File: config.mk
export PLATFORM = ihp-sg13g2
export DESIGN_NAME = led_arbiter
export DESIGN_NICKNAME = d
export VERILOG_FILES = /design/src/rtl/led_arbiter.sv
export SDC_FILE = /design/constraint.sdc
export NUM_CORES = 1
export LEC_CHECK = 0
export BUFFER_PORTS_ARGS = -buffer_cell sg13g2_buf_2
export CAP_MARGIN = 15
export CORE_MARGIN = 24
export CORE_UTILIZATION = 62
export CTS_CLUSTER_SIZE = 5
export DETAILED_ROUTE_END_ITERATION = 10
export PLACE_DENSITY = 0.86
export SLEW_MARGIN = 20
export SYNTH_ARGS = -nofsm -noshare
export SYNTH_HDL_FRONTEND = slang
export SYNTH_SLANG_ARGS = --single-unit
File: constraint.sdc
create_clock -name SYSCLK -period 2.9 [get_ports SYSCLK]
set_input_delay 0.435 -clock SYSCLK [delete_from_list [all_inputs] [get_ports SYSCLK]]
set_output_delay 0.435 -clock SYSCLK [all_outputs]
set_load 0.05 [all_outputs]
File: src/rtl/led_arbiter.sv
// Fixed-priority arbiter sharing one RGB LED between N status sources.
// Granted colours are held for a minimum number of slow ticks. With no requests the LED shows a green heartbeat.
module led_arbiter #(
  parameter int N           = 3,
  parameter int CLKDIV      = 25000000,
  parameter int MIN_HOLD    = 4,
  parameter int BLINK_TICKS = 2
) (
  input  logic           SYSCLK,
  input  logic           RESET,
  input  logic [N-1:0]   REQ,
  input  logic [3*N-1:0] REQ_COLOR,
  input  logic [N-1:0]   REQ_BLINK,
  output logic [N-1:0]   GRANT,
  output logic           LED_RED,
  output logic           LED_BLUE,
  output logic           LED_GREEN
);

  localparam int CW = $clog2(CLKDIV);
  localparam int HW = $clog2(MIN_HOLD + 1);
  localparam int BW = (BLINK_TICKS > 1) ? $clog2(BLINK_TICKS) : 1;
  localparam int OW = (N > 1) ? $clog2(N) : 1;

  localparam logic [CW-1:0] CNT_MAX   = CW'(CLKDIV - 1);
  localparam logic [HW-1:0] HOLD_MAX  = HW'(MIN_HOLD);
  localparam logic [BW-1:0] BLINK_MAX = BW'(BLINK_TICKS - 1);

  typedef enum logic [1:0] {IDLE, SHOW, LINGER} state_t;

  state_t        state_q, state_d;
  logic [CW-1:0] cnt_q, cnt_d;
  logic [BW-1:0] blinkCnt_q, blinkCnt_d;
  logic          phase_q, phase_d;
  logic [HW-1:0] holdCnt_q, holdCnt_d;
  logic [OW-1:0] owner_q, owner_d;
  logic [2:0]    color_q, color_d;
  logic          blink_q, blink_d;
  logic [N-1:0]  grant_d;
  logic [2:0]    led_d;
  logic          tick, held, anyReq, grantNew;
  logic [OW-1:0] winner;

  assign tick = (cnt_q == CNT_MAX);
  assign held = (holdCnt_q == HOLD_MAX);

  always_comb begin
    cnt_d      = tick ? '0 : cnt_q + 1'b1;
    blinkCnt_d = blinkCnt_q;
    phase_d    = phase_q;
    if (tick) begin
      if (blinkCnt_q == BLINK_MAX) begin
        blinkCnt_d = '0;
        phase_d    = ~phase_q;
      end else begin
        blinkCnt_d = blinkCnt_q + 1'b1;
      end
    end
  end

  // Scanning downward leaves the lowest requesting index as the winner.
  always_comb begin
    anyReq = |REQ;
    winner = '0;
    for (int i = N - 1; i >= 0; i--) begin
      if (REQ[i]) winner = OW'(i);
    end
  end

  always_comb begin
    state_d  = state_q;
    owner_d  = owner_q;
    grantNew = 1'b0;
    case (state_q)
      IDLE: begin
        if (anyReq) begin
          state_d  = SHOW;
          owner_d  = winner;
          grantNew = 1'b1;
        end
      end
      SHOW: begin
        if (REQ[owner_q]) begin
          if ((winner < owner_q) && held) begin
            owner_d  = winner;
            grantNew = 1'b1;
          end
        end else if (held) begin
          if (anyReq) begin
            owner_d  = winner;
            grantNew = 1'b1;
          end else begin
            state_d = IDLE;
          end
        end else begin
          state_d = LINGER;
        end
      end
      LINGER: begin
        if (held) begin
          if (anyReq) begin
            state_d  = SHOW;
            owner_d  = winner;
            grantNew = 1'b1;
          end else begin
            state_d = IDLE;
          end
        end
      end
      default: state_d = IDLE;
    endcase

    // A tick landing on the grant cycle is deliberately not counted.
    holdCnt_d = holdCnt_q;
    if (grantNew) holdCnt_d = '0;
    else if (tick && !held) holdCnt_d = holdCnt_q + 1'b1;

    color_d = color_q;
    blink_d = blink_q;
    grant_d = '0;
    for (int i = 0; i < N; i++) begin
      if ((state_d == SHOW) && (owner_d == OW'(i))) begin
        color_d    = REQ_COLOR[3*i +: 3];
        blink_d    = REQ_BLINK[i];
        grant_d[i] = 1'b1;
      end
    end

    if (state_d == IDLE) led_d = {phase_d, 2'b00};
    else if (blink_d)    led_d = color_d & {3{phase_d}};
    else                 led_d = color_d;
  end

  always_ff @(posedge SYSCLK or posedge RESET) begin
    if (RESET) begin
      state_q    <= IDLE;
      cnt_q      <= '0;
      blinkCnt_q <= '0;
      phase_q    <= 1'b0;
      holdCnt_q  <= '0;
      owner_q    <= '0;
      color_q    <= '0;
      blink_q    <= 1'b0;
      GRANT      <= '0;
      LED_GREEN  <= 1'b0;
      LED_BLUE   <= 1'b0;
      LED_RED    <= 1'b0;
    end else begin
      state_q    <= state_d;
      cnt_q      <= cnt_d;
      blinkCnt_q <= blinkCnt_d;
      phase_q    <= phase_d;
      holdCnt_q  <= holdCnt_d;
      owner_q    <= owner_d;
      color_q    <= color_d;
      blink_q    <= blink_d;
      GRANT      <= grant_d;
      {LED_GREEN, LED_BLUE, LED_RED} <= led_d;
    end
  end

endmodule

==> run summary, run 1 <==
share of cells above drive strength 1 = 0.142
Clk pin slew, worst setup/hold paths = 0.04 ns
area share of the largest cell type after synthesis = 0.550
worst min path class = flop to flop
FMAX = 608 MHz
CTS buffer count = 9
clk buf depth = 2
synth cell count leaders = dfrbpq_1 (44), nor2_1 (25), nand2_1 (15), xor2_1 (15), inv_1 (14)
CTS root buf = buf_4
Iteration-0 DRC Markers = 69
I/O Buffers = 22
Tapcells = 0
number of synthesis warnings = 1
Avg Inst Size Synth = 18.1 sq um
Total Wirelength = 5900 um
largest vdd supply drop = 2740 uV
Final Hold Fails = 0
core area = 0.00599 sq mm
Die X = 128 um
FP Rows = 20
ant diodes = 0
R2R Setup Slk = 1.25 ns
Clock power frac = 0.153
DIE AREA = 0.0163 sq mm
CP Launch Type = flop
RD Place Congestion = 0.530
antenna violations before repair = 0
Reg area = 0.00216 sq mm
Pins Over Slew Limit = 0
Resized Gates After CTS = 0
Clock Sinks = 44
Cells after Synth = 217
hpwl dp = 4550 um
Metal2 wire length = 3160 um
post-route ant nets = 0
P_leak = 126 nW
routed vias/inst = 6.04
distinct cell type count after synthesis = 29
Switch Pwr = 382 uW
total gr overflow = 0
Worst Path Required = 3.01 ns
Post-Synthesis Cell Area = 0.00392 sq mm
critical path class = flop to flop
Initial Util = 0.655
TritonCTS clock tree = built
reg-to-reg startpoint = cnt_q[0]
reg-to-reg endpoint = cnt_q[22]
Synthesized Nets = 234
Multi-input gate area = 0.00167 sq mm
top cells by area, synth = dfrbpq_1 (55%), xor2_1 (5.6%), nor2_1 (4.6%)
DR WL Metal4 = 97 um
min cycle time layout = 1.65 ns
Slew HR = 0.888
num ports = 23
RSZ-0062 raised after global routing = false
largest net degree at the start of global routing = 9
Seq/Total Area, Yosys = 0.550
Area growth syn-to-layout = 10.5%
die extent in y = 128 um
final worst slack = 1.25 ns
NumNets Final = 275
number of fill cells = 264
post-CTS setup buffers = 0
largest area contributor in the netlist = dfrbpq_1
Max Fanout on Critical Path = 5
max cap viols = 0
drt pass-1 iters = 4
Worst setup EP type = flop
post-placement setup slack = 1.26 ns
WL/cell = 22.7 um
switching share of power = 0.240
Metal3 routed WL = 2640 um
via count of the routed design = 1571
Hold Path Origin = blinkCnt_q
status = complete, no violations
Clock Skews = 0.00247 ns
Worst-Skew Late Latency = 0.22 ns
sequential share of power = 0.613
FF+latch count, synth = 44
FF-to-FF path depth = 7
final setup fails = 0
vias in the first global route = 1677
WP data arrival = 1.75 ns
count leader, synth = dfrbpq_1
first-pass GRT wire length = 9730 um
worst hold path stage count = 1
Final Cycle Share = 0.567
TNS Setup = 0 ns
ys flop type = dfrbpq_1
Int Power = 1.21 mW
hold-fix buffers at CTS = 0
H-tree lvl count = 3
max-fanout violation count = 0
combinational group share of total power = 0.235
Remaining DRCs = 0
Worst Hold End = blinkCnt_q
pin slew with the least headroom to its limit = 0.281 ns
Pwr per Cell Area = 367 mW/mm^2
GRT Total Usage = 0.0537
==> power groups by stage <==
stage	sequential (mW)	combinational, mW	clock [mW]
after CTS	0.973	0.376	0.249
after global placement	0.980	0.366	0
final	0.974	0.373	0.243
after floorplan	1.02	0.241	0
after global routing	0.978	0.420	0.270
after detailed placement	0.983	0.374	0
==> cells in the final DEF (no fill, tap or decap), types with 2 or more instances in the layout <==
cell,netlist,layout
a21o_1,5,5
nor2b_1,4,4
nand2_1,15,15
mux2_1,5,5
buf_2,0,22
or2_1,4,4
a221oi_1,2,2
nor4_2,3,3
o21ai_1,6,6
nor4_1,3,3
buf_4,0,9
buf_1,3,11
xnor2_1,12,12
nor3_1,7,7
nand3_1,9,9
inv_1,14,18
a22oi_1,3,3
dfrbpq_1,44,44
nor2_1,25,25
and4_1,2,2
and2_1,5,5
a21oi_1,10,10
xor2_1,15,15
nand2b_1,6,6
nand4_1,9,9
==> worst max-delay path, stage by stage, from the launching register on <==
cell and delay, ns:
dfrbpq_1 0.24, and4_2 0.24, nand4_1 0.26, nor4_2 0.26
and4_1 0.25, nand3_1 0.11, xor2_1 0.12, nor2_2 0.05
==> registers in the layout, indices dropped and copies added (netlist names), 2 cells and up <==
register   flops
holdCnt_q      3
color_q        3
cnt_q         25
state_q        2
GRANT          3
owner_q        2
==> how the worst max path moves through the flow <==
stage / start / to / slack [ns] / cells after the start
global route: cnt_q[0] / cnt_q[22] / 1.13 / 7
floorplan: cnt_q[0] / cnt_q[22] / 1.44 / 7
detailed placement: REQ[1] / LED_RED / 1.26 / 8
finish: cnt_q[0] / cnt_q[22] / 1.25 / 7
CTS: cnt_q[11] / LED_GREEN / 1.27 / 7
global placement: REQ[1] / LED_BLUE / 1.29 / 8
==> cell type report <==
type                    count  area share
flip-flops and latches     44       0.498
multi-input cells         156       0.385
repair buffers             33      0.0645
clock buffers               9      0.0302
inverters                  14      0.0176
clock inverters             4     0.00503
==> metal layers <==
metal / track usage / part of all wire / up-vias
Metal5: 0 / 0.0010 / -
Metal4: 0 / 0.016 / 2
Metal3: 0.0889 / 0.45 / 22
Metal2: 0.130 / 0.54 / 684
Metal1: - / - / 863
==> cell families after synthesis <==
family,synth area share
buffers and inverters,0.0250
DFF,0.550
muxes,0.0231
xor gates and xnor gates,0.100
AOI/OAI and AO/OA,0.0726
and+or+nand+nor,0.230
==> per-stage QoR <==
stage | hold slack, ns | power [mW] | util | cells | cell area [sq um]
after floorplan | 0.256 | 1.26 | - | 217 | 3920
after global placement | 0.273 | 1.35 | 0.698 | 247 | 4180
after detailed placement | 0.286 | 1.36 | 0.698 | 247 | 4180
after CTS | 0.298 | 1.60 | 0.723 | 260 | 4330
after global routing | 0.307 | 1.67 | 0.723 | 260 | 4330
final | 0.291 | 1.59 | 0.723 | 260 | 4330
(Power assumes the default switching activity.)
==> run 2: changes to the inputs <==
--- a/config.mk
+++ b/config.mk
@@ -5,13 +5,14 @@
 export SDC_FILE = /design/constraint.sdc
 export NUM_CORES = 1
 export LEC_CHECK = 0
+export ABC_AREA = 1
 export BUFFER_PORTS_ARGS = -buffer_cell sg13g2_buf_2
 export CAP_MARGIN = 15
 export CORE_MARGIN = 24
-export CORE_UTILIZATION = 62
+export CORE_UTILIZATION = 58
 export CTS_CLUSTER_SIZE = 5
 export DETAILED_ROUTE_END_ITERATION = 10
-export PLACE_DENSITY = 0.86
+export PLACE_DENSITY = 0.81
 export SLEW_MARGIN = 20
 export SYNTH_ARGS = -nofsm -noshare
 export SYNTH_HDL_FRONTEND = slang
==> constraint.sdc (replaced) <==
create_clock -name SYSCLK -period 1.7 [get_ports SYSCLK]
set_input_delay 0.255 -clock SYSCLK [delete_from_list [all_inputs] [get_ports SYSCLK]]
set_output_delay 0.255 -clock SYSCLK [all_outputs]
set_load 0.05 [all_outputs]
==> run summary, run 2 <==
share of cells above drive strength 1 = 0.196 (+0.0533)
I/O Buffers = 22 (unchanged)
post-placement setup slack = 0.0290 ns (-1.23 ns)
post-route ant nets = 0 (unchanged)
critical path's top delay family = buffers and inverters
worst setup path startpoint = holdCnt_q[1]
Area growth syn-to-layout = 18.9%
CP Capture Point = holdCnt_q[0]
commonest non-fill, non-tap cell in the layout = inv_1
reg-to-reg endpoint = holdCnt_q[0]
post-synthesis compound-gate area fraction = 0.0602 (-0.0125)
first-pass GRT wire length = 9420 um (-3.2%)
largest area contributor in the netlist = dfrbpq_1
FF-to-FF path depth = 20 (+13)
Cells after Synth = 243 (+12%)
worst hold path stage count = 3 (+2)
Worst setup EP type = flop
top cells by area, synth = dfrbpq_1 (56%), inv_1 (5.8%), nor2_1 (4.9%)
vias in the first global route = 1666 (-0.66%)
fin util = 0.749 (+0.0252)
non-filler instance count after layout = 322 (+24%)
FP Rows = 20 (unchanged)
CP Launch Type = flop
ys flop type = dfrbpq_1
CP max-delay cell = dfrbpq_1
R2R Setup Slk = 0.04 ns (-1.22 ns)
largest net degree at the start of global routing = 9 (unchanged)
Pwr per Cell Area = 616 mW/mm^2 (+68%)
core area = 0.00613 sq mm (+2.4%)
critical path class = flop to flop
Critical Path Stages = 20 (+13)
count leader, synth = dfrbpq_1
num ports = 23 (unchanged)
die extent in y = 130 um (+1.6%)
Max Fanout on Critical Path = 4 (-1)
pin slew with the least headroom to its limit = 0.248 ns (-0.0326 ns)
DP Cell Count = 282 (+14%)
WL/cell = 19.6 um (-14%)
area share of the largest cell type after synthesis = 0.559 (+0.00879)
NumNets Final = 337 (+23%)
Tapcells = 0 (unchanged)
Die X = 130 um (+1.6%)
mux share of post-synthesis cell area = 0 (-0.0231)
min cycle time layout = 1.66 ns (+0.0168 ns)
Simple-Gate Fraction of Synth Area = 0.280 (+0.0507)
Synthesized Nets = 260 (+11%)
DIE AREA = 0.0168 sq mm (+3.2%)
CTS root buf = buf_4
antenna violations before repair = 0 (unchanged)
Pins Over Slew Limit = 0 (unchanged)
Clock Skews = 0.00523 ns (+0.00276 ns)
via count of the routed design = 1807 (+15%)
largest register by flop count = cnt_q
top layer in use = Metal4
H-tree lvl count = 3 (unchanged)
max-fanout violation count = 0 (unchanged)
FF+latch count, synth = 44 (unchanged)
CP peak stage delay = 0.18 ns (-0.08 ns)
drt pass-1 iters = 4 (unchanged)
Final Cycle Share = 0.978 (+0.410)
synth cell count leaders = dfrbpq_1 (44), inv_1 (41), nor2_1 (26), nand2_1 (24), nor3_1 (17)
Iteration-0 DRC Markers = 77 (+12%)
total gr overflow = 0 (unchanged)
Total Wirelength = 6310 um (+6.9%)
number of synthesis warnings = 1 (unchanged)
Clk pin slew, worst setup/hold paths = 0.05 ns (about the same)
worst path cell trace = inv_1, nand3b_1, buf_1, buf_1, buf_1, buf_1, buf_1, buf_1, buf_1, buf_1, buf_1, buf_1, buf_1, buf_1, buf_1, buf_1, buf_1, buf_2, nand2_2, nor3_2
Clock Sinks = 44 (unchanged)
final worst slack = 0.0379 ns (-1.22 ns)
GRT Total Usage = 0.0519 (-0.00186)
Initial Util = 0.629 (-0.0256)
CTS buffer count = 9 (unchanged)
status = complete, no violations
Metal2 wire length = 3400 um (+7.7%)
P_leak = 123 nW (-1.8%)
Metal3 routed WL = 2660 um (+1.0%)
Buf/Inv on CP = 17 (+17)
Slew HR = 0.901 (+0.0130)
max reg flops = 25 (unchanged)
FMAX = 602 MHz (-1.0%)
ant diodes = 0 (unchanged)
Avg Inst Size Synth = 15.9 sq um (-12%)
WP data arrival = 1.77 ns (+0.02 ns)
Worst Path Required = 1.81 ns (-1.20 ns)
main combinational cell family by area after synthesis = simple AND/OR/NAND/NOR gates
Final Hold Fails = 0 (unchanged)
Worst-Skew Late Latency = 0.22 ns (about the same)
worst min path class = input port to flop
distinct cell type count after synthesis = 24 (-17%)
DR WL Metal4 = 238 um (+150%)
fraction of synthesized cell area in xor and xnor cells = 0.0376 (-0.0623)
max cap viols = 0 (unchanged)
routed vias/inst = 5.61 (-7.1%)
final setup fails = 0 (unchanged)
most frequent CP cell = buf_1
Seq/Total Area, Yosys = 0.559 (+0.00879)
hpwl dp = 4360 um (-4.1%)
reg-to-reg startpoint = holdCnt_q[1]
Post-Synthesis Cell Area = 0.00386 sq mm (-1.6%)
RD Place Congestion = 0.512 (-3.3%)
most frequent cells in the layout = inv_1 (43), buf_1 (42), dfrbpq_1 (41), buf_2 (26), nor2_1 (24)
Remaining DRCs = 0 (unchanged)
TritonCTS clock tree = built
clk buf depth = 2 (unchanged)
largest vdd supply drop = 6720 uV (+150%)
==> run 2: how the worst min path moves through the flow <==
stage | start | end | slack (ns)
2_1_floorplan | cnt_q[0] | cnt_q[0] | 0.24
3_3_place_gp | cnt_q[0] | cnt_q[0] | 0.25
3_5_place_dp | cnt_q[0] | cnt_q[0] | 0.26
4_1_cts | REQ_COLOR[6] | color_q[0] | 0.20
5_1_grt | REQ_COLOR[6] | color_q[0] | 0.21
6_report | REQ_COLOR[6] | color_q[0] | 0.22
==> run 2: metrics by stage <==
stage | total power, mW | TNS, ns | hold WS [ns] | cell area [sq um]
2_1_floorplan | 2.15 | -0.0864 | 0.244 | 3860
3_3_place_gp | 2.31 | 0 | 0.253 | 4190
3_5_place_dp | 2.32 | 0 | 0.256 | 4190
4_1_cts | 2.74 | 0 | 0.202 | 4340
5_1_grt | 2.98 | -0.111 | 0.208 | 4590
6_report | 2.83 | 0 | 0.220 | 4590
==> run 2: cell type report <==
class                           instances  area, sq um
Fill cell                             263         1540
Inverter                               42          234
Sequential cell                        44         2160
Clock inverter                          4         21.8
Multi-Input combinational cell        155         1500
Timing Repair Buffer                   68          541
Clock buffer                            9          131
==> run 2: layer usage <==
metal,vias to the layer above,global-route usage
Metal5,-,0
Metal4,0,0
Metal3,45,0.0833
Metal2,786,0.129
Metal1,976,-
==> run 2: timing repair <==
| action | 4_1_cts | 5_1_grt |
|---|---|---|
| hold buffers | 0 | 0 |
| setup endpoints to repair | 0 | 8 |
| resized for setup | 0 | 15 |
| setup buffers | 0 | 27 |
==> run 2: power by group <==
part	switching, mW	total [mW]	internal (mW)
clock network	0.220	0.422	0.201
logic	0.475	0.763	0.288
registers	0.0366	1.64	1.61
total	0.732	2.83	2.09
==> run 2: tightest hold or removal path: stages <==
cell	delay, ns
buf_2	0.06
nand2_1	0.03
o21ai_1	0.05
==> run 2: cell families after synthesis <==
kind of cell	Yosys count
AO/OA/AOI/OAI	25
XOR/XNOR	10
buffers and inverters	44
flip-flops	44
AND/OR/NAND/NOR	120
==> run 3: changes to the inputs <==
--- a/config.mk
+++ b/config.mk
@@ -12,7 +12,7 @@
 export CORE_UTILIZATION = 58
 export CTS_CLUSTER_SIZE = 5
 export DETAILED_ROUTE_END_ITERATION = 10
-export PLACE_DENSITY = 0.81
+export PLACE_DENSITY_LB_ADDON = 0.25
 export SLEW_MARGIN = 20
 export SYNTH_ARGS = -nofsm -noshare
 export SYNTH_HDL_FRONTEND = slang
==> run summary, run 3 (same netlist as run 2, synthesis figures left out) <==
max-fanout violation count = 0 (unchanged)
worst min path class = input port to flop
grt Metal3 use = 0.0831 (-0.000218)
FF-to-FF path depth = 11 (-45%)
I/O Buffers = 22 (unchanged)
reg-to-reg endpoint = cnt_q[24]
vias in the first global route = 1699 (+2.0%)
CTS buffer count = 9 (unchanged)
total gr overflow = 0 (unchanged)
pin slew with the least headroom to its limit = 0.237 ns (-0.0113 ns)
Max Fanout on Critical Path = 4 (unchanged)
Total Wirelength = 5890 um (-6.5%)
largest net degree at the start of global routing = 9 (unchanged)
critical path class = flop to flop
Pins Over Slew Limit = 0 (unchanged)
Slew HR = 0.906 (+0.00451)
GR Metal2 Demand/Resource = 0.126 (-0.00312)
Clock Sinks = 44 (unchanged)
WP data arrival = 1.68 ns (-0.09 ns)
Worst setup EP type = flop
Clock Skews = 0.00643 ns (+0.00120 ns)
Remaining DRCs = 0 (unchanged)
P_leak = 130 nW (+5.1%)
hpwl dp = 4440 um (+1.8%)
WL/cell = 19.3 um (-1.3%)
CP max-delay cell = dfrbpq_2
TritonCTS clock tree = built
Pwr per Cell Area = 639 mW/mm^2 (+3.7%)
Cell Area, Placed = 0.00418 sq mm (-0.22%)
hold-fix buffers at CTS = 0 (unchanged)
H-tree lvl count = 3 (unchanged)
Area growth syn-to-layout = 16.0%
design area = 0.00448 sq mm (-2.5%)
drt pass-1 iters = 4 (unchanged)
CP peak stage delay = 0.20 ns (+0.02 ns)
Final Hold Fails = 0 (unchanged)
DR WL Metal4 = 116 um (-51%)
Worst-Skew Late Latency = 0.22 ns (about the same)
max reg flops = 25 (unchanged)
share of cells above drive strength 1 = 0.216 (+0.0207)
DIE AREA = 0.0168 sq mm (unchanged)
first-pass GRT wire length = 9380 um (-0.38%)
global routing's busiest layer = Metal2
R2R Setup Slk = 0.14 ns (+0.10 ns)
TNS Setup = 0 ns (unchanged)
hold slack = 0.212 ns (-0.00768 ns)
ant diodes = 0 (unchanged)
status = complete, no violations
FMAX = 639 MHz (+6.2%)
Die X = 130 um (unchanged)
GRT Total Usage = 0.0514 (-0.000495)
worst path cell trace = nand2_2, nor3_2, nand4_1, nor3_2, nand3_1, nor3_2, nand3_1, nor3_2, nand3_1, nand2_1, nor2b_2
total power = 2.86 mW (+1.1%)
most frequent cells in the layout = dfrbpq_1 (41), inv_1 (41), buf_1 (27), nor2_1 (24), buf_2 (24)
CP Launch Type = flop
num ports = 23 (unchanged)
max cap viols = 0 (unchanged)
non-filler instance count after layout = 305 (-5.3%)
Metal2 wire length = 3160 um (-7.3%)
Final Cycle Share = 0.920 (-0.0573)
routed vias/inst = 5.63 (+0.32%)
most frequent CP cell = nor3_2
Worst Path Required = 1.82 ns (about the same)
Worst Hold End = color_q[0]
Clk pin slew, worst setup/hold paths = 0.04 ns (about the same)
Tapcells = 0 (unchanged)
FP Rows = 20 (unchanged)
largest register by flop count = cnt_q
NumNets Final = 320 (-5.0%)
Initial Util = 0.629 (unchanged)
via count of the routed design = 1717 (-5.0%)
Hold Path Origin = REQ_COLOR[6]
number of fill cells = 273 (+3.8%)
RD Place Congestion = 0.515 (+0.55%)
Metal3 routed WL = 2620 um (-1.5%)
DP Cell Count = 281 (-0.35%)
post-route ant nets = 0 (unchanged)
core area = 0.00613 sq mm (unchanged)
antenna violations before repair = 0 (unchanged)
final setup fails = 0 (unchanged)
reg-to-reg startpoint = cnt_q[0]
CTS root buf = buf_4
RSZ-0062 raised after global routing = true
largest vdd supply drop = 11300 uV (+68%)
die extent in y = 130 um (unchanged)
min cycle time layout = 1.56 ns (-0.0973 ns)
clk buf depth = 2 (unchanged)
Iteration-0 DRC Markers = 78 (+1.3%)
Metal4 Use GR = 0.00114 (+0.00114)
worst hold path stage count = 3 (unchanged)
-- run 3: worst max path at each step --
stage / from / to / slack [ns] / cells past startpoint
floorplan: cnt_q[0] / cnt_q[24] / -0.05 / 11
global placement: holdCnt_q[0] / LED_RED / 0.09 / 13
detailed placement: holdCnt_q[1] / LED_RED / 0.07 / 14
CTS: holdCnt_q[1] / LED_RED / 0.04 / 14
global route: holdCnt_q[1] / LED_GREEN / -0.05 / 14
finish: cnt_q[0] / cnt_q[24] / 0.14 / 11
-- run 3: area by class of cell --
class	instances	area [sq um]	share of cell area
multi-input combinational	155	1510	0.338
inverter	42	238	0.0531
clock buffer	9	131	0.0292
timing repair buffer	51	414	0.0924
clock inverter	4	21.8	0.00486
sequential	44	2160	0.483
-- run 3: worst max-delay path, delay by kind of cell, from the launching register on --
family | cells | cell delay (ns)
simple gates | 11 | 1.26
flops | 1 | 0.20
-- run 3: metrics by stage --
stage                      util  setup WS (ns)
after CTS                 0.707         0.0386
after global routing      0.730        -0.0516
after detailed placement  0.682         0.0668
final                     0.730          0.135
after floorplan               -        -0.0516
after global placement    0.682         0.0915
-- run 3: metal layers --
| metal | vias to the layer above | share of wire |
|---|---|---|
| Metal3 | 26 | 0.44 |
| Metal1 | 934 | - |
| Metal4 | 0 | 0.020 |
| Metal5 | - | 0 |
| Metal2 | 757 | 0.54 |
-- run 3: what timing repair did --
action,4_1_cts,5_1_grt
setup buffers,0,11
setup endpoints to repair,0,7
resized for setup,0,19
hold endpoints to repair,0,0
-- run 3: where the power goes --
part | total, mW | internal, mW | switching (mW)
clock network | 0.419 | 0.201 | 0.217
registers | 1.64 | 1.61 | 0.0361
logic | 0.799 | 0.307 | 0.492
